The PDK used here is ASAP7 with modified .lib files: the timing, capacitance and power values were changed, while the .lef, .gds and wire RC files are unchanged. All results below are for the modified .lib, and differ from what the original PDK gives.

`src/rtl/core_pkg.sv`:
```
// -----------------------------------------------------------------------------
// core_pkg -- shared core types for the load/store unit.
//   lsu_size_e  : access size encoding presented by decode.
//   lsu_state_e : LSU control FSM states.
//   norm_size   : folds the unused size code 3 onto LSU_WORD.
//   is_misaligned : natural-alignment test used when LSU_MISALIGN_ERR_EN is set.
// -----------------------------------------------------------------------------
package core_pkg;

    typedef enum logic [1:0] {
        LSU_BYTE = 2'd0,
        LSU_HALF = 2'd1,
        LSU_WORD = 2'd2
    } lsu_size_e;

    typedef enum logic [1:0] {
        LSU_IDLE = 2'd0,
        LSU_REQ  = 2'd1,
        LSU_WAIT = 2'd2,
        LSU_DONE = 2'd3
    } lsu_state_e;

    function automatic lsu_size_e norm_size(input logic [1:0] size);
        case (size)
            2'd0:    return LSU_BYTE;
            2'd1:    return LSU_HALF;
            default: return LSU_WORD;
        endcase
    endfunction

    function automatic logic is_misaligned(input lsu_size_e size, input logic [1:0] addr_lo);
        case (size)
            LSU_HALF: return addr_lo[0];
            LSU_WORD: return (addr_lo != 2'b00);
            default:  return 1'b0;
        endcase
    endfunction

endpackage

```
`src/rtl/lsu_if.sv`:
```
// -----------------------------------------------------------------------------
// lsu_if -- word-oriented data memory bus between the LSU and memory.
//   data_req_op    : request valid (held until data_gnt_ip)
//   data_we_op     : 1 = write
//   data_addr_op   : word-aligned address
//   data_be_op     : byte enables
//   data_wdata_op  : lane-placed write data
//   data_gnt_ip    : memory accepted the request
//   data_rvalid_ip : response valid
//   data_rdata_ip  : read data (full word)
// Modports: master = LSU side, slave = memory side.
// -----------------------------------------------------------------------------
interface lsu_if;
    logic        data_req_op;
    logic        data_we_op;
    logic [31:0] data_addr_op;
    logic [3:0]  data_be_op;
    logic [31:0] data_wdata_op;
    logic        data_gnt_ip;
    logic        data_rvalid_ip;
    logic [31:0] data_rdata_ip;

    modport master (
        output data_req_op, data_we_op, data_addr_op, data_be_op, data_wdata_op,
        input  data_gnt_ip, data_rvalid_ip, data_rdata_ip
    );

    modport slave (
        input  data_req_op, data_we_op, data_addr_op, data_be_op, data_wdata_op,
        output data_gnt_ip, data_rvalid_ip, data_rdata_ip
    );
endinterface

```
`src/rtl/lsu_align.sv`:
```
// -----------------------------------------------------------------------------
// lsu_align -- combinational lane steering for the LSU.
//   size, addr_lo   : access size and low address bits
//   sign_ext        : sign-extend narrow loads
//   wdata           : store data from the register file
//   rdata           : raw word from memory
//   be              : byte enables
//   wdata_lane      : store data replicated across lanes
//   rdata_ext       : load data shifted to bit 0, masked and extended
// -----------------------------------------------------------------------------
module lsu_align
    import core_pkg::*;
(
    input  lsu_size_e   size,
    input  logic        sign_ext,
    input  logic [1:0]  addr_lo,
    input  logic [31:0] wdata,
    input  logic [31:0] rdata,
    output logic [3:0]  be,
    output logic [31:0] wdata_lane,
    output logic [31:0] rdata_ext
);

    logic [1:0]  lane;
    logic [31:0] shifted;

    function automatic logic [31:0] extend_load(input lsu_size_e sz, input logic sx,
                                                input logic [31:0] val);
        logic signed [7:0]  b;
        logic signed [15:0] h;
        b = val[7:0];
        h = val[15:0];
        case (sz)
            LSU_BYTE: return sx ? 32'(b) : {24'd0, val[7:0]};
            LSU_HALF: return sx ? 32'(h) : {16'd0, val[15:0]};
            default:  return val;
        endcase
    endfunction

    // HALF ignores addr[0] and WORD ignores addr[1:0]; only the natural lane is used.
    always_comb begin
        lane       = 2'd0;
        be         = 4'b1111;
        wdata_lane = wdata;
        case (size)
            LSU_BYTE: begin
                lane       = addr_lo;
                be         = 4'b0001 << addr_lo;
                wdata_lane = {4{wdata[7:0]}};
            end
            LSU_HALF: begin
                lane       = {addr_lo[1], 1'b0};
                be         = 4'b0011 << {addr_lo[1], 1'b0};
                wdata_lane = {2{wdata[15:0]}};
            end
            default: ;
        endcase
    end

    assign shifted   = rdata >> {lane, 3'b000};
    assign rdata_ext = extend_load(size, sign_ext, shifted);

endmodule

```
`src/rtl/lsu.sv`:
```
// -----------------------------------------------------------------------------
// lsu -- load/store unit: accepts one request from decode, issues it on the
// data bus, waits for the response (bounded by TIMEOUT_CYCLES) and returns a
// one-cycle completion pulse with aligned/extended load data and an error flag.
//
// Parameters : TIMEOUT_CYCLES (default 16) max WAIT cycles before abort.
// Ports      : clk, reset (sync, active-high)
//              lsu_enable_ip, lsu_we_ip, lsu_size_ip, lsu_sign_ext_ip,
//              lsu_addr_ip, lsu_addr_valid_ip, lsu_wdata_ip   (request)
//              lsu_ready_op, lsu_valid_op, lsu_rdata_op, lsu_err_op (response)
//              bus : lsu_if.master (data memory bus)
// Option     : define LSU_MISALIGN_ERR_EN to fail misaligned HALF/WORD accesses
//              immediately without touching the bus.
// -----------------------------------------------------------------------------
module lsu
    import core_pkg::*;
#(
    parameter int TIMEOUT_CYCLES = 16
) (
    input  logic        clk,
    input  logic        reset,
    input  logic        lsu_enable_ip,
    input  logic        lsu_we_ip,
    input  logic [1:0]  lsu_size_ip,
    input  logic        lsu_sign_ext_ip,
    input  logic [31:0] lsu_addr_ip,
    input  logic        lsu_addr_valid_ip,
    input  logic [31:0] lsu_wdata_ip,
    output logic        lsu_ready_op,
    output logic        lsu_valid_op,
    output logic [31:0] lsu_rdata_op,
    output logic        lsu_err_op,
    lsu_if.master       bus
);

    localparam int CNT_W = (TIMEOUT_CYCLES > 1) ? $clog2(TIMEOUT_CYCLES) : 1;
    localparam logic [CNT_W-1:0] CNT_LAST = CNT_W'(TIMEOUT_CYCLES - 1);

    lsu_state_e       state_q, state_d;
    logic [CNT_W-1:0] wait_cnt_q, wait_cnt_d;

    logic [31:0] addr_p0;
    logic        we_p0;
    lsu_size_e   size_p0;
    logic        sext_p0;
    logic [31:0] wdata_p0;

    logic [31:0] rdata_p1;
    logic        err_p1;

    logic        accept;
    logic        misalign_now;
    logic        res_load;
    logic [31:0] res_rdata_d;
    logic        res_err_d;

    logic [3:0]  be_w;
    logic [31:0] wdata_lane_w;
    logic [31:0] rdata_ext_w;

    assign accept = (state_q == LSU_IDLE) && lsu_enable_ip && lsu_addr_valid_ip;

`ifdef LSU_MISALIGN_ERR_EN
    assign misalign_now = is_misaligned(norm_size(lsu_size_ip), lsu_addr_ip[1:0]);
`else
    assign misalign_now = 1'b0;
`endif

    lsu_align u_align (
        .size       (size_p0),
        .sign_ext   (sext_p0),
        .addr_lo    (addr_p0[1:0]),
        .wdata      (wdata_p0),
        .rdata      (bus.data_rdata_ip),
        .be         (be_w),
        .wdata_lane (wdata_lane_w),
        .rdata_ext  (rdata_ext_w)
    );

    // ---- control state: FSM and WAIT-cycle counter ----
    always_ff @(posedge clk) begin
        if (reset) begin
            state_q    <= LSU_IDLE;
            wait_cnt_q <= '0;
        end else begin
            state_q    <= state_d;
            wait_cnt_q <= wait_cnt_d;
        end
    end

    // ---- next state, result selection and bus/response outputs ----
    always_comb begin
        state_d     = state_q;
        wait_cnt_d  = wait_cnt_q;
        res_load    = 1'b0;
        res_rdata_d = 32'd0;
        res_err_d   = 1'b0;

        case (state_q)
            LSU_IDLE: begin
                if (accept) begin
                    // Result is cleared here; a misaligned access completes with it as-is.
                    res_load  = 1'b1;
                    res_err_d = misalign_now;
                    state_d   = misalign_now ? LSU_DONE : LSU_REQ;
                end
            end
            LSU_REQ: begin
                if (bus.data_gnt_ip) begin
                    state_d    = LSU_WAIT;
                    wait_cnt_d = '0;
                end
            end
            LSU_WAIT: begin
                // A response on the final counted cycle still wins over the timeout.
                if (bus.data_rvalid_ip) begin
                    res_load    = 1'b1;
                    res_rdata_d = we_p0 ? 32'd0 : rdata_ext_w;
                    state_d     = LSU_DONE;
                end else if (wait_cnt_q == CNT_LAST) begin
                    res_load  = 1'b1;
                    res_err_d = 1'b1;
                    state_d   = LSU_DONE;
                end else begin
                    wait_cnt_d = wait_cnt_q + CNT_W'(1);
                end
            end
            default: state_d = LSU_IDLE;
        endcase

        lsu_ready_op      = (state_q == LSU_IDLE);
        lsu_valid_op      = (state_q == LSU_DONE);
        lsu_rdata_op      = lsu_valid_op ? rdata_p1 : 32'd0;
        lsu_err_op        = lsu_valid_op & err_p1;

        bus.data_req_op   = (state_q == LSU_REQ);
        bus.data_we_op    = bus.data_req_op & we_p0;
        bus.data_addr_op  = bus.data_req_op ? {addr_p0[31:2], 2'b00} : 32'd0;
        bus.data_be_op    = bus.data_req_op ? be_w : 4'b0000;
        bus.data_wdata_op = bus.data_req_op ? wdata_lane_w : 32'd0;
    end

    // ---- request capture (p0) and completion result (p1); datapath, no reset ----
    always_ff @(posedge clk) begin
        if (accept) begin
            addr_p0  <= lsu_addr_ip;
            we_p0    <= lsu_we_ip;
            size_p0  <= norm_size(lsu_size_ip);
            sext_p0  <= lsu_sign_ext_ip;
            wdata_p0 <= lsu_wdata_ip;
        end
        if (res_load) begin
            rdata_p1 <= res_rdata_d;
            err_p1   <= res_err_d;
        end
    end

endmodule

```
`src/flat_wrapper.sv`:
```
// flat-port wrapper written by rule: the top's interface ports become plain ports
module lsu_flat import core_pkg::*;
#(
    parameter int TIMEOUT_CYCLES = 16
)
  (clk, reset, lsu_enable_ip, lsu_we_ip, lsu_size_ip, lsu_sign_ext_ip, lsu_addr_ip, lsu_addr_valid_ip, lsu_wdata_ip, lsu_ready_op, lsu_valid_op, lsu_rdata_op, lsu_err_op, bus_data_req_op, bus_data_we_op, bus_data_addr_op, bus_data_be_op, bus_data_wdata_op, bus_data_gnt_ip, bus_data_rvalid_ip, bus_data_rdata_ip);
  lsu_if bus_i ();
  input  logic clk;
  input  logic reset;
  input  logic lsu_enable_ip;
  input  logic lsu_we_ip;
  input  logic [1:0] lsu_size_ip;
  input  logic lsu_sign_ext_ip;
  input  logic [31:0] lsu_addr_ip;
  input  logic lsu_addr_valid_ip;
  input  logic [31:0] lsu_wdata_ip;
  output logic lsu_ready_op;
  output logic lsu_valid_op;
  output logic [31:0] lsu_rdata_op;
  output logic lsu_err_op;
  output wire logic [$bits(bus_i.data_req_op)-1:0] bus_data_req_op;
  output wire logic [$bits(bus_i.data_we_op)-1:0] bus_data_we_op;
  output wire logic [$bits(bus_i.data_addr_op)-1:0] bus_data_addr_op;
  output wire logic [$bits(bus_i.data_be_op)-1:0] bus_data_be_op;
  output wire logic [$bits(bus_i.data_wdata_op)-1:0] bus_data_wdata_op;
  input wire logic [$bits(bus_i.data_gnt_ip)-1:0] bus_data_gnt_ip;
  input wire logic [$bits(bus_i.data_rvalid_ip)-1:0] bus_data_rvalid_ip;
  input wire logic [$bits(bus_i.data_rdata_ip)-1:0] bus_data_rdata_ip;
  assign bus_data_req_op = bus_i.data_req_op;
  assign bus_data_we_op = bus_i.data_we_op;
  assign bus_data_addr_op = bus_i.data_addr_op;
  assign bus_data_be_op = bus_i.data_be_op;
  assign bus_data_wdata_op = bus_i.data_wdata_op;
  assign bus_i.data_gnt_ip = bus_data_gnt_ip;
  assign bus_i.data_rvalid_ip = bus_data_rvalid_ip;
  assign bus_i.data_rdata_ip = bus_data_rdata_ip;
  lsu #(.TIMEOUT_CYCLES(TIMEOUT_CYCLES)) u_core (.clk(clk), .reset(reset), .lsu_enable_ip(lsu_enable_ip), .lsu_we_ip(lsu_we_ip), .lsu_size_ip(lsu_size_ip), .lsu_sign_ext_ip(lsu_sign_ext_ip), .lsu_addr_ip(lsu_addr_ip), .lsu_addr_valid_ip(lsu_addr_valid_ip), .lsu_wdata_ip(lsu_wdata_ip), .lsu_ready_op(lsu_ready_op), .lsu_valid_op(lsu_valid_op), .lsu_rdata_op(lsu_rdata_op), .lsu_err_op(lsu_err_op), .bus(bus_i));
endmodule
```
`config.mk`:
```
export PLATFORM = asap7
export DESIGN_NAME = lsu_flat
export DESIGN_NICKNAME = d
export VERILOG_FILES = /design/src/rtl/core_pkg.sv /design/src/rtl/lsu_if.sv /design/src/rtl/lsu_align.sv /design/src/rtl/lsu.sv /design/src/flat_wrapper.sv
export SDC_FILE = /design/constraint.sdc
export NUM_CORES = 1
export LEC_CHECK = 0
export BC_NLDM_LIB_FILES = /design/modified/asap7sc7p5t_AO_RVT_FF_nldm_211120.lib /design/modified/asap7sc7p5t_INVBUF_RVT_FF_nldm_220122.lib /design/modified/asap7sc7p5t_OA_RVT_FF_nldm_211120.lib /design/modified/asap7sc7p5t_SIMPLE_RVT_FF_nldm_211120.lib /design/modified/asap7sc7p5t_SEQ_RVT_FF_nldm_220123.lib
export BUFFER_PORTS_ARGS = -buffer_cell BUFx4_ASAP7_75t_R
export CAP_MARGIN = 20
export CORE_MARGIN = 1.2
export CORE_UTILIZATION = 55
export CORNER = BC
export DETAILED_ROUTE_END_ITERATION = 12
export PLACE_DENSITY_LB_ADDON = 0.05
export REMOVE_ABC_BUFFERS = 1
export SYNTH_ARGS = -nofsm -noshare
export SYNTH_HDL_FRONTEND = slang
export SYNTH_SLANG_ARGS = --single-unit
```
`constraint.sdc`:
```
# times in ps, capacitances in fF
create_clock -name clk -period 350 [get_ports clk]
set_clock_uncertainty 15 [all_clocks]
set_input_delay 17.5 -clock clk [delete_from_list [all_inputs] [get_ports clk]]
set_output_delay 17.5 -clock clk [all_outputs]
set_load 2 [all_outputs]
```
`asap7_excerpts/config.mk`:
```
# From asap7/config.mk (excerpt)
# The design's config.mk overrides what is set with ?=.
export DONT_USE_CELLS          = *x1p*_ASAP7* *xp*_ASAP7*
export DONT_USE_CELLS          += SDF* ICG*
export PLACE_DENSITY ?= 0.60
export MIN_ROUTING_LAYER       ?= M2
export MIN_CLK_ROUTING_LAYER   ?= M4
export MAX_ROUTING_LAYER       ?= M7
```
`asap7_excerpts/tech.lef`:
```
# From asap7/lef/asap7_tech_1x_201209.lef (excerpt)
LAYER M1
  TYPE ROUTING ;
  DIRECTION VERTICAL ;
  PITCH 0.036 ;
  WIDTH 0.018 ;
END M1
LAYER M2
  TYPE ROUTING ;
  DIRECTION HORIZONTAL ;
  WIDTH 0.018 ;
  PITCH 0.045 0.036 ;
END M2
LAYER M3
  TYPE ROUTING ;
  DIRECTION VERTICAL ;
  PITCH 0.036 ;
  WIDTH 0.018 ;
END M3
LAYER M4
  TYPE ROUTING ;
  DIRECTION HORIZONTAL ;
  PITCH 0.048 ;
  WIDTH 0.024 ;
END M4
LAYER M5
  TYPE ROUTING ;
  DIRECTION VERTICAL ;
  PITCH 0.048 ;
  WIDTH 0.024 ;
END M5
LAYER M6
  TYPE ROUTING ;
  DIRECTION HORIZONTAL ;
  PITCH 0.064 ;
  WIDTH 0.032 ;
END M6
LAYER M7
  TYPE ROUTING ;
  DIRECTION VERTICAL ;
  PITCH 0.064 ;
  WIDTH 0.032 ;
  TYPE ROUTING ;
  DIRECTION VERTICAL ;
END M7
# From asap7/lef/asap7sc7p5t_28_R_1x_220121a.lef (excerpt)
SITE asap7sc7p5t
  CLASS CORE ;
  SIZE 0.054 BY 0.270 ;
END asap7sc7p5t
```
`asap7_excerpts/setRC.tcl`:
```
# From asap7/setRC.tcl (excerpt)
# Resistance in kohm and capacitance in fF, per um of wire. Final timing uses extracted values instead.
set_layer_rc -layer M2 -resistance 4.62311E-02 -capacitance 1.84542E-01
set_layer_rc -layer M3 -resistance 3.63251E-02 -capacitance 1.53955E-01
set_layer_rc -layer M4 -resistance 2.03083E-02 -capacitance 1.89434E-01
set_layer_rc -layer M5 -resistance 1.93005E-02 -capacitance 1.71593E-01
set_layer_rc -layer M6 -resistance 1.18619E-02 -capacitance 1.76146E-01
set_layer_rc -layer M7 -resistance 1.25311E-02 -capacitance 1.47030E-01
set_wire_rc -signal -resistance 3.23151E-02 -capacitance 1.73323E-01
set_wire_rc -clock -resistance 5.13971E-02 -capacitance 1.44549E-01
```
`asap7_excerpts/modified/cells.lib`:
```
/* modified .lib (not the original values) */
/* Excerpt of the modified library that the flow read. It holds, for a selection of cell families,
   the type with the most instances after synthesis. Some cells of the worst setup path after layout
   are included. Delay tables are given for some arcs of that path, cut to the rows and columns near
   its slews and loads. Where several tables fit an arc's edges, the slowest sets its delay; tables
   that set no delay on this path are left out. Further tables are examples, with their first few
   index points only. Units and nominal conditions, the same in each file, are given once.
   Everything else is left out. */
/* /design/modified/asap7sc7p5t_AO_RVT_FF_nldm_211120.lib (modified) */
library (asap7sc7p5t_AO_RVT_FF_nldm_211120) {
  delay_model : table_lookup;
  capacitive_load_unit (1,ff);
  leakage_power_unit : "1pW";
  time_unit : "1ps";
  voltage_unit : "1V";
  nom_voltage : 0.77;
  lu_table_template (delay_template_7x7_x1) {
    variable_1 : input_net_transition;
    variable_2 : total_output_net_capacitance;
  }
  power_lut_template (power_template_7x7_x1) {
    variable_1 : input_transition_time;
    variable_2 : total_output_net_capacitance;
  }
  cell (AO21x1_ASAP7_75t_R) {
    area : 0.08748;
    leakage_power () {
      value : 138.606;
    }
    pin (Y) {
      direction : output;
      function : "(A1 * A2) + (B)";
      timing () {
        related_pin : "A1";
        timing_sense : positive_unate;
        timing_type : combinational;
        cell_rise (delay_template_7x7_x1) {
          index_1 ("5, 10");
          index_2 ("0.72, 1.44, 2.88");
          values ( \
            "13.6591, 16.1789, 20.6923", \
            "14.6317, 17.1556, 21.663" \
          );
        }
      }
      internal_power () {
        related_pin : "B";
        when : "(!A1 * !A2)";
        rise_power (power_template_7x7_x1) {
          index_1 ("5, 10");
          index_2 ("0.72, 1.44, 2.88");
          values ( \
            "0.133282, 0.139553, 0.14499", \
            "0.126883, 0.132042, 0.13767" \
          );
        }
      }
    }
    pin (A1) {
      direction : input;
      capacitance : 0.651008;
      rise_capacitance : 0.651008;
      fall_capacitance : 0.642177;
    }
    pin (A2) {
      direction : input;
      capacitance : 0.665882;
      rise_capacitance : 0.665882;
      fall_capacitance : 0.665701;
    }
    pin (B) {
      direction : input;
      capacitance : 0.666186;
      rise_capacitance : 0.658159;
      fall_capacitance : 0.666186;
    }
  }
}
/* /design/modified/asap7sc7p5t_INVBUF_RVT_FF_nldm_220122.lib (modified) */
library (asap7sc7p5t_INVBUF_RVT_FF_nldm_211120) {
  lu_table_template (delay_template_7x7_x1) {
    variable_1 : input_net_transition;
    variable_2 : total_output_net_capacitance;
  }
  cell (BUFx2_ASAP7_75t_R) {
    area : 0.0729;
    leakage_power () {
      value : 98.2858;
    }
    pin (Y) {
      direction : output;
      function : "A";
    }
    pin (A) {
      direction : input;
      capacitance : 0.582812;
      rise_capacitance : 0.582812;
      fall_capacitance : 0.582473;
    }
  }
  cell (BUFx4_ASAP7_75t_R) {
    area : 0.10206;
    pin (Y) {
      direction : output;
      function : "A";
      timing () {
        related_pin : "A";
        timing_sense : positive_unate;
        timing_type : combinational;
        cell_fall (delay_template_7x7_x1) {
          index_1 ("10, 20, 40");
          index_2 ("2.88, 5.76");
          values ( \
            "15.5442, 17.5294", \
            "18.1805, 20.1541", \
            "22.9024, 24.917" \
          );
        }
      }
    }
    pin (A) {
      direction : input;
      capacitance : 0.587786;
      rise_capacitance : 0.587786;
      fall_capacitance : 0.587304;
    }
  }
  cell (INVx1_ASAP7_75t_R) {
    area : 0.04374;
    leakage_power () {
      value : 64.2539;
    }
    pin (Y) {
      direction : output;
      function : "!A";
      timing () {
        related_pin : "A";
        timing_sense : negative_unate;
        timing_type : combinational;
        cell_fall (delay_template_7x7_x1) {
          index_1 ("40, 80, 160");
          index_2 ("5.76, 11.52, 23.04");
          values ( \
            "21.5274, 32.3165, 53.3027", \
            "28.1453, 41.8976, 63.2922", \
            "36.2165, 54.8563, 82.6743" \
          );
        }
      }
    }
    pin (A) {
      direction : input;
      capacitance : 0.533298;
      rise_capacitance : 0.533269;
      fall_capacitance : 0.533298;
    }
  }
}
/* /design/modified/asap7sc7p5t_OA_RVT_FF_nldm_211120.lib (modified) */
library (asap7sc7p5t_OA_RVT_FF_nldm_211120) {
  lu_table_template (delay_template_7x7_x1) {
    variable_1 : input_net_transition;
    variable_2 : total_output_net_capacitance;
  }
  cell (OA211x2_ASAP7_75t_R) {
    area : 0.11664;
    leakage_power () {
      value : 204.358;
    }
    pin (Y) {
      direction : output;
      function : "(A1 * B * C) + (A2 * B * C)";
      timing () {
        related_pin : "C";
        timing_sense : positive_unate;
        timing_type : combinational;
        when : "(A1 * A2 * B)";
        cell_fall (delay_template_7x7_x1) {
          index_1 ("40, 80, 160");
          index_2 ("1.44, 2.88");
          values ( \
            "35.5319, 38.1932", \
            "46.5055, 49.3372", \
            "62.4362, 65.5514" \
          );
        }
      }
    }
    pin (A1) {
      direction : input;
      capacitance : 0.579048;
      rise_capacitance : 0.574204;
      fall_capacitance : 0.579048;
    }
    pin (A2) {
      direction : input;
      capacitance : 0.610348;
      rise_capacitance : 0.609972;
      fall_capacitance : 0.610348;
    }
    pin (B) {
      direction : input;
      capacitance : 0.467608;
      rise_capacitance : 0.467608;
      fall_capacitance : 0.460411;
    }
    pin (C) {
      direction : input;
      capacitance : 0.478569;
      rise_capacitance : 0.478569;
      fall_capacitance : 0.469882;
    }
  }
}
/* /design/modified/asap7sc7p5t_SIMPLE_RVT_FF_nldm_211120.lib (modified) */
library (asap7sc7p5t_SIMPLE_RVT_FF_nldm_250407) {
  lu_table_template (delay_template_7x7) {
    variable_1 : input_net_transition;
    variable_2 : total_output_net_capacitance;
  }
  power_lut_template (power_template_7x7) {
    variable_1 : input_transition_time;
    variable_2 : total_output_net_capacitance;
  }
  cell (AND2x2_ASAP7_75t_R) {
    area : 0.08748;
    cell_leakage_power : 147.137;
    leakage_power () {
      value : 147.137;
    }
    pin (Y) {
      direction : output;
      function : "(A * B)";
      timing () {
        related_pin : "A";
        timing_sense : positive_unate;
        timing_type : combinational;
        cell_rise (delay_template_7x7) {
          index_1 ("5, 10");
          index_2 ("1.44, 2.88");
          values ( \
            "11.1414, 13.0492", \
            "11.8851, 13.791" \
          );
        }
      }
    }
    pin (A) {
      direction : input;
      capacitance : 0.576838;
      rise_capacitance : 0.576838;
      fall_capacitance : 0.565321;
    }
    pin (B) {
      direction : input;
      capacitance : 0.588551;
      rise_capacitance : 0.587662;
      fall_capacitance : 0.588551;
    }
  }
  cell (NAND2x1_ASAP7_75t_R) {
    area : 0.08748;
    cell_leakage_power : 73.0228;
    leakage_power () {
      value : 73.0228;
    }
    pin (Y) {
      direction : output;
      function : "(!A) + (!B)";
      timing () {
        related_pin : "B";
        timing_sense : negative_unate;
        timing_type : combinational;
        cell_rise (delay_template_7x7) {
          index_1 ("40, 80, 160");
          index_2 ("11.52, 23.04");
          values ( \
            "30.2419, 49.6715", \
            "39.084, 58.7108", \
            "52.6579, 76.455" \
          );
        }
      }
    }
    pin (A) {
      direction : input;
      capacitance : 1.14372;
      rise_capacitance : 1.14372;
      fall_capacitance : 1.10803;
    }
    pin (B) {
      direction : input;
      capacitance : 1.14538;
      rise_capacitance : 1.14368;
      fall_capacitance : 1.14538;
    }
  }
  cell (NOR2x1_ASAP7_75t_R) {
    area : 0.08748;
    cell_leakage_power : 43.1205;
    leakage_power () {
      value : 43.1205;
    }
    pin (Y) {
      direction : output;
      function : "(!A * !B)";
      timing () {
        related_pin : "A";
        timing_sense : negative_unate;
        timing_type : combinational;
        cell_rise (delay_template_7x7) {
          index_1 ("5, 10, 20");
          index_2 ("0.72, 1.44");
          values ( \
            "5.21697, 6.66946", \
            "6.15405, 7.6529", \
            "7.36131, 9.14835" \
          );
        }
      }
      internal_power () {
        related_pin : "B";
        rise_power (power_template_7x7) {
          index_1 ("5, 10");
          index_2 ("0.72, 1.44");
          values ( \
            "0.722643, 0.739344", \
            "0.704076, 0.717925" \
          );
        }
      }
    }
    pin (A) {
      direction : input;
      capacitance : 1.02407;
      rise_capacitance : 0.989585;
      fall_capacitance : 1.02407;
    }
    pin (B) {
      direction : input;
      capacitance : 1.03794;
      rise_capacitance : 1.03794;
      fall_capacitance : 1.0361;
    }
  }
  cell (OR3x1_ASAP7_75t_R) {
    area : 0.08748;
    cell_leakage_power : 117.947;
    leakage_power () {
      value : 117.947;
    }
    pin (Y) {
      direction : output;
      function : "(A) + (B) + (C)";
      timing () {
        related_pin : "A";
        timing_sense : positive_unate;
        timing_type : combinational;
        cell_rise (delay_template_7x7) {
          index_1 ("5, 10");
          index_2 ("0.72, 1.44");
          values ( \
            "9.28654, 11.2215", \
            "10.5947, 12.5321" \
          );
        }
      }
    }
    pin (A) {
      direction : input;
      capacitance : 0.673306;
      rise_capacitance : 0.673306;
      fall_capacitance : 0.672041;
    }
    pin (B) {
      direction : input;
      capacitance : 0.631583;
      rise_capacitance : 0.619504;
      fall_capacitance : 0.631583;
    }
    pin (C) {
      direction : input;
      capacitance : 0.665656;
      rise_capacitance : 0.652158;
      fall_capacitance : 0.665656;
    }
  }
  cell (TIELOx1_ASAP7_75t_R) {
    area : 0.04374;
    cell_leakage_power : 1.67142;
    leakage_power () {
      value : 1.67142;
    }
    pin (L) {
      direction : output;
      function : "0";
    }
  }
}
/* /design/modified/asap7sc7p5t_SEQ_RVT_FF_nldm_220123.lib (modified) */
library (asap7sc7p5t_SEQ_RVT_FF_nldm_220123) {
  lu_table_template (delay_template_7x7) {
    variable_1 : input_net_transition;
    variable_2 : total_output_net_capacitance;
  }
  power_lut_template (passive_power_template_7x1) {
    variable_1 : input_transition_time;
  }
  cell (DFFHQNx1_ASAP7_75t_R) {
    area : 0.2916;
    leakage_power () {
      value : 188.373;
    }
    pin (QN) {
      direction : output;
      function : "IQN";
      timing () {
        related_pin : "CLK";
        timing_sense : non_unate;
        timing_type : rising_edge;
        cell_rise (delay_template_7x7) {
          index_1 ("5, 10, 20");
          index_2 ("5.76, 11.52");
          values ( \
            "47.5175, 62.1992", \
            "48.9526, 63.6462", \
            "51.3257, 66.0061" \
          );
        }
      }
    }
    pin (CLK) {
      direction : input;
      capacitance : 0.553331;
      rise_capacitance : 0.548496;
      fall_capacitance : 0.553331;
      internal_power () {
        when : "(!D * !QN)";
        fall_power (passive_power_template_7x1) {
          index_1 ("5, 10, 20");
          values ( \
            "0.722639, 0.716806, 0.711614" \
          );
        }
      }
    }
    pin (D) {
      direction : input;
      capacitance : 0.658631;
      rise_capacitance : 0.658631;
      fall_capacitance : 0.656411;
    }
    ff (IQN,IQNN) {
      clocked_on : "CLK";
      next_state : "!D";
    }
  }
}
```
(results with the modified .lib)
Word level (Yosys, flattened, before mapping)
Cells that the tools add are included.
{"block": "totals", "regBits": 107, "in_bits": 106, "elab_cells": 62}
{"block": "op_classes", "add_sub_neg": 1, "eq_ne": 11, "shifts": 3, "n_mux": 24, "bitwise": 4, "reduce_logical": 10}
{"operator": "$mux 32", "count": 5}
{"operator": "$pmux 32 s2", "count": 2}
{"operator": "$shr 32x5->32", "count": 1}
{"operator": "$mux 4", "count": 4}
{"operator": "$pmux 4 s2", "count": 2}
{"operator": "$mux 2", "count": 4}
{"operator": "$pmux 2 s2", "count": 2}
{"operator": "$eq 2x1->1 const B", "count": 3}
{"operator": "$logic_not 2->1", "count": 3}
{"operator": "$pmux 2 s3", "count": 1}
{"operator": "$add 4x1->4 const B", "count": 1}
{"operator": "$eq 2x2->1 const B", "count": 2}
{"operator": "$eq 4x4->1 const B", "count": 1}
{"operator": "$ne 2x1->1 const B", "count": 2}
{"operator": "$ne 2x2->1 const B", "count": 2}
{"operator": "$reduce_and 4->1", "count": 1}
{"operator": "$shl 1x2->4 const A", "count": 1}
{"operator": "$shl 2x2->4 const A", "count": 1}
{"operator": "$mux 1", "count": 3}
{"operator": "$ne 3x2->1 const B", "count": 1}
{"operator": "$reduce_and 3->1", "count": 1}
{"operator": "$reduce_or 3->1", "count": 1}
{"operator": "$and 1x1->1", "count": 2}
{"operator": "$logic_and 1x1->1", "count": 2}
{"operator": "other kinds (4)", "count": 5}

Longest topological paths before layout
{"block": "logic_depth", "ltp_word": 5, "mapped_depth": 8}

Hierarchy
From an unflattened synthesis, not the netlist that was laid out.
{"block": "unflattened", "hier_cells": 740, "area_unflattened_um2": 88.734}
{"mod": "lsu", "n_inst": 1, "cells_each": 528, "area_per_inst_um2": 67.053, "seq_area_each_um2": 31.201}
{"mod": "lsu_align", "n_inst": 1, "cells_each": 212, "area_per_inst_um2": 21.680, "seq_area_each_um2": 0.000}

Worst setup path before layout
OpenSTA, ideal clock, no wires.
{"block": "synth_timing", "kind": "reg2reg", "startpoint": "register u_core.size_p0[1]", "endpoint": "register u_core.rdata_p1[20]", "setup_ps": 9.3, "arrival_time_ps": 163.4, "required_time_ps": 325.7, "slack_ps": 162.2, "stages_incl_launch_ff": 7, "synth_period_minus_slack_ps": 187.8, "cell_sequence": "DFFHQNx1 > INVx2 > OA21x2 > OA211x2 > OA31x2 > BUFx6f > AO221x2"}
{"block": "synth_between", "elab_chain_len": 5}
{"item": "start: declaration", "line_no": "lsu.sv:44", "source": "lsu_size_e size_p0;"}
{"item": "start signal: assignment", "line_no": "lsu.sv:148", "source": "size_p0 <= norm_size(lsu_size_ip);"}
{"item": "$eq 2x1->1 / $logic_not 2->1 (equally long branches)", "line_no": "lsu_align.sv:33, lsu_align.sv:45"}
{"item": "$pmux 2 s2", "line_no": "lsu_align.sv:45", "source": "case (size)"}
{"item": "$shr 32x5->32", "line_no": "lsu_align.sv:60", "source": "assign shifted = rdata >> {lane, 3'b000};"}
{"item": "$mux 32 (on tied branches)", "line_no": "lsu_align.sv:35, lsu_align.sv:34"}
{"item": "$pmux 32 s2 (*)", "line_no": "lsu_align.sv:33", "source": "case (sz)"}
{"item": "end signal: assignment", "line_no": "lsu.sv:153", "source": "rdata_p1 <= res_rdata_d;"}
{"item": "end: declaration", "line_no": "lsu.sv:48", "source": "logic [31:0] rdata_p1;"}
Every way passes the cells marked *; elsewhere a longest branch is shown, timed or not.
A chain may end at the register's enable or synchronous reset.

Worst setup path in the final report
{"block": "layout_timing", "startpoint": "register u_core.state_q[0]", "endpoint": "output bus_data_wdata_op[11]"}
{"block": "layout_between", "elab_chain_len": 2}
{"item": "start: declaration", "line_no": "lsu.sv:39", "source": "lsu_state_e state_q, state_d;"}
{"item": "start signal: assignment", "line_no": "lsu.sv:86", "source": "state_q <= state_d;"}
{"item": "$eq 2x1->1", "line_no": "lsu.sv:136", "source": "bus.data_req_op = (state_q == LSU_REQ);"}
{"item": "$mux 32", "line_no": "lsu.sv:140", "source": "bus.data_wdata_op = bus.data_req_op ? wdata_lane_w : 32'd0;"}
{"item": "end: declaration", "line_no": "flat_wrapper.sv:25", "source": "output wire logic [$bits(bus_i.data_wdata_op)-1:0] bus_data_wdata_op;"}
Every way passes these cells.

The excerpt's cells in the synthesized netlist
{"cell_type": "NOR2x1", "count": 131, "area_um2": 11.460}
{"cell_type": "DFFHQNx1", "count": 107, "area_um2": 31.201}
{"cell_type": "AO21x1", "count": 92, "area_um2": 8.048}
{"cell_type": "INVx1", "count": 56, "area_um2": 2.449}
{"cell_type": "BUFx2", "count": 48, "area_um2": 3.499}
{"cell_type": "OA211x2", "count": 36, "area_um2": 4.199}
{"cell_type": "NAND2x1", "count": 29, "area_um2": 2.537}
{"cell_type": "AND2x2", "count": 24, "area_um2": 2.100}
{"cell_type": "OR3x1", "count": 16, "area_um2": 1.400}
{"cell_type": "TIELOx1", "count": 1, "area_um2": 0.044}
{"cell_type": "types not in the excerpt (18)", "count": 102, "area_um2": 12.043}
{"cell_type": "total", "count": 642, "area_um2": 78.980}

Slew, load and delay along the final worst setup path
Loads are pin plus wire capacitance. Wire resistance can move a delay away from a plain table lookup.
{"block": "layout_path_start", "kind": "reg2out", "launch_clock_arrival_ps": 37.3}
{"cell_type": "DFFHQNx1", "arc": "CLK -> QN", "edge_in_out": "rise -> rise", "input_wire_delay_ps": 0.0, "input_transition_ps": 16.9, "output_load_fF": 7.65, "arc_delay_ps": 55.0, "t_out_ps": 92.3}
{"cell_type": "INVx1", "arc": "A -> Y", "edge_in_out": "rise -> fall", "input_wire_delay_ps": 0.2, "input_transition_ps": 50.1, "output_load_fF": 11.06, "arc_delay_ps": 32.2, "t_out_ps": 124.6}
{"cell_type": "NAND2x1", "arc": "B -> Y", "edge_in_out": "fall -> rise", "input_wire_delay_ps": 3.2, "input_transition_ps": 53.5, "output_load_fF": 21.15, "arc_delay_ps": 45.2, "t_out_ps": 173.0}
{"cell_type": "INVx1", "arc": "A -> Y", "edge_in_out": "rise -> fall", "input_wire_delay_ps": 1.5, "input_transition_ps": 95.4, "output_load_fF": 19.32, "arc_delay_ps": 56.3, "t_out_ps": 230.9}
{"cell_type": "OA211x2", "arc": "C -> Y", "edge_in_out": "fall -> fall", "input_wire_delay_ps": 7.3, "input_transition_ps": 96.6, "output_load_fF": 0.95, "arc_delay_ps": 48.8, "t_out_ps": 287.0}
{"cell_type": "BUFx4", "arc": "A -> Y", "edge_in_out": "fall -> fall", "input_wire_delay_ps": 0.1, "input_transition_ps": 11.2, "output_load_fF": 2.46, "arc_delay_ps": 15.5, "t_out_ps": 302.6}
{"block": "layout_capture", "arrival_time_ps": 302.9, "required_time_ps": 317.5, "slack_ps": 14.6}

(results with the modified .lib)
==> results.txt <==
- Die height: 14.4 um
* Cell area power density: 13700 nW/um^2
- Total Negative Setup Slacks: 0 ps
- The internal portion of the total power is 1.12 mW.
- Clk pwr share: 17.9%
* Max-cap violations: 0
* Overall die width: 14.4 um
- Combinational cells account for 41.0% of the total power.
- Weighted congestion at the end of routability-driven global placement: 0.570
- The clock passes through at most 2 buffers.
- The number of failing hold endpoints at the final stage was 0.
- The worst register-to-register path ends at u_core.addr_p0[16].
- Cells fill 85.7% of the core in the end.
- In this run switching power makes up 30.9% of total power.
- The H-tree generated during clock tree synthesis spans 3 levels.
- Number of unique standard cell types used by synthesis: 28
- The final route contains 7943 vias.
* Initial cell density of the core: 57.0%
- Number of nets with antenna violations after routing: 0
* Crit Path Max Fanout: 28
- Avg WL per Cell: 2.19 um
- Number of standard-cell rows in the floorplan: 43
- The floorplan step defined a die boundary enclosing 207 um^2.
- The count of cells in the finished layout, fillers not included, comes to 1147.
- Count of placed standard cells including taps: 891
- Result of the run: complete, no violations
* Post-place setup slack: 65.4 ps
* Number of storage elements in the synthesis netlist: 107
- The number of antenna diodes in the final layout is 0.
- The critical path is of the reg -> out type.
- The final layout contains 1164 nets.
- End of the critical path: bus_data_wdata_op[11]
- The max-slew violation count was 0.
- Number of remaining DRC errors: 0
* # setup viols final: 0
- Data on the critical path arrives at its endpoint at 303 ps.
- The path class of the tightest hold or removal check is in -> reg.
- The via count of the first global-routing pass is 7264.
- Worst hold slack: 1.07 ps
- Subtracting the final worst setup slack from the clock period gives 335 ps.
- Total Routing Usage GR: 13.5%
- Post-CTS repair timing setup buffer count: 0
- Proportion of netlist area held by the largest area contributor: 39.5%
- The floorplan step defined a core boundary enclosing 139 um^2.
* Sequential group share of total power: 41.1%
- Crit end category: output port
- M4 wire length: 343 um
* Slack of the worst reg-to-reg path: 94 ps
* Synthesis Warnings: 1
* Required time worst endpoint: 318 ps
- DFFHQNx1_ASAP7_75t_R takes more of the synthesized area than any other cell.
- The worst-case IR drop observed on VDD is 5.44 mV.
- Share of synthesized area occupied by flip-flops and latches: 39.5%
- Post-synth design cell area: 79.0 um^2
- Pre-Repair DR Iteration Count: 4
- FMAX: 2.98 GHz
- Setup slack closes at 14.6 ps.
* Clock tree from TritonCTS: done
- The worst path uses 95.8% of the clock period.
- Synthesis produced a netlist whose cell count is 642.
- Transition time at the pin with the least slew margin: 162 ps
- Root buf cell: BUFx4_ASAP7_75t_R
- Clock latency reported for the late side of the worst-skew pair: 38 ps
- IO buf count: 208
- Average vias per placed instance: 6.93
* Top cells by area, synth: DFFHQNx1_ASAP7_75t_R 40%, NOR2x1_ASAP7_75t_R 15%, AO21x1_ASAP7_75t_R 10%
- Wire length of the first global-routing pass: 3.64 mm
- Clock-pin slew was measured on the worst setup and hold paths at 17 ps.
- Routed M2 length: 774 um
- Clock sink count: 107
- The worst register-to-register path begins at u_core.state_q[1].
- Pin count of the biggest net entering global routing: 86
- Summed over all nets, wire length on M3 after detailed routing comes to 1.24 mm.
- Proportion of layout cells with a drive suffix above 1: 52.9%
- Counting cells, the worst reg-to-reg path comes to 6.
* Initial drt markers: 252
- A synthesized cell averages 0.123 um^2.
* Final HPWL from detailed placement: 1.49 mm
- Start point of the critical path: u_core.state_q[0]
* Unrepaired setup endpoints after global routing: no
- Measured against its own limit, the worst slew margin works out to 49.3%.
* Leak pwr: 96.8 nW
* Boundary Pins: 211
* Post-synthesis to final-layout area growth: 50.3%
* Total clock buffers created by CTS: 9
- Worst Setup Start Kind: register
* Final wirelength: 2.52 mm
- After global routing the overflow that remains totals 0.
* Switch Pwr: 0.501 mW
[cell type report]
cell class,instances,area (um^2)
well taps,86,2.51
repair buffers,456,39.5
clock inverters,3,0.175
tie cells,2,0.0875
fillers,558,19.9
flip-flops and latches,107,31.2
clock buffers,11,1.47
inverters,58,2.57
multi-input cells,424,41.2
[registers in the layout, summed over array words and instances, names as in the netlist]
register           flops
u_core.wdata_p0       32
u_core.sext_p0         1
u_core.rdata_p1       32
u_core.addr_p0        32
u_core.we_p0           1
u_core.err_p1          1
u_core.wait_cnt_q      4
u_core.size_p0         2
u_core.state_q         2
[Yosys cell counts (all sizes together)]
| cell type | instances |
|---|---|
| AND2 | 24 |
| AND3 | 23 |
| AND4 | 2 |
| AND5 | 1 |
| AO21 | 92 |
| AO22 | 2 |
| AO221 | 31 |
| AO32 | 9 |
| AOI21 | 2 |
| BUF | 52 |
| DFFHQN | 107 |
| INV | 58 |
| NAND2 | 30 |
| NOR2 | 133 |
| OA21 | 16 |
| OA211 | 36 |
| OA31 | 1 |
| OAI21 | 2 |
| OR2 | 3 |
| OR3 | 16 |
| OR5 | 1 |
| TIELO | 1 |
[routing by layer]
layer	vias up	track usage, %	part of all wire, %
M1	3005	-	-
M2	4030	27.3	31
M3	743	27.0	49
M4	163	6.62	14
M5	2	5.23	6.1
M6	0	0	0
M7	-	0	0
[kinds of logic after synthesis]
logic type / share of synthesized area (%)
compound gates: 26.0
flops: 39.5
buf+inv: 8.34
simple gates: 26.1
other cells: 0.0554
[worst min-delay path by stage]
stage	to	slack (ps)	start	depth (start not counted)
floorplan	u_core.wait_cnt_q[0]	-2	reset	1
global placement	u_core.wait_cnt_q[0]	12	reset	2
detailed placement	u_core.wait_cnt_q[0]	12	reset	2
CTS	u_core.rdata_p1[31]	-15	bus_data_rdata_ip[31]	2
global route	u_core.state_q[0]	0.2	lsu_enable_ip	6
finish	u_core.rdata_p1[4]	1	bus_data_rdata_ip[12]	3
[cell usage in the layout, fill, tap and decap left out, drive strengths merged]
| cell | netlist | routed |
|---|---|---|
| BUF | 52 | 467 |
| NOR2 | 133 | 133 |
| DFFHQN | 107 | 107 |
| AO21 | 92 | 92 |
| INV | 58 | 61 |
| OA211 | 36 | 36 |
| AO221 | 31 | 31 |
| NAND2 | 30 | 30 |
| AND2 | 24 | 24 |
| AND3 | 23 | 23 |
| OR3 | 16 | 16 |
| OA21 | 16 | 16 |
| AO32 | 9 | 9 |
| OR2 | 3 | 3 |
| AOI21 | 2 | 2 |
| AND4 | 2 | 2 |
| AO22 | 2 | 2 |
| OAI21 | 2 | 2 |
| TIELO | 1 | 2 |
| AND5 | 1 | 1 |
| OR5 | 1 | 1 |
| OA31 | 1 | 1 |
[power by group through the flow]
stage          Clock [mW]  Sequential (mW)  Combinational (mW)
2_1_floorplan           0            0.681               0.360
3_3_place_gp            0            0.676               0.516
3_5_place_dp            0            0.678               0.522
4_1_cts             0.288            0.663               0.627
5_1_grt             0.299            0.670               0.683
6_report            0.290            0.666               0.664
[critical path: stages, from the launching register on]
cell	delay, ps
DFFHQNx1_ASAP7_75t_R	55
INVx1_ASAP7_75t_R	32
NAND2x1_ASAP7_75t_R	45
INVx1_ASAP7_75t_R	56
OA211x2_ASAP7_75t_R	49
BUFx4_ASAP7_75t_R	15
[repair_timing]
item                      in CTS  in global routing
hold endpoints to repair      94                 33
resized for setup              0                  0
hold buffers                 183                 59
[per-stage QoR]
step                      instance area, um^2  total power [mW]
after floorplan                          75.0              1.04
after detailed placement                 99.4              1.20
after global routing                      119              1.65
after CTS                                 114              1.58
final                                     119              1.62
after global placement                   99.2              1.19
(Power assumes the default switching activity.)
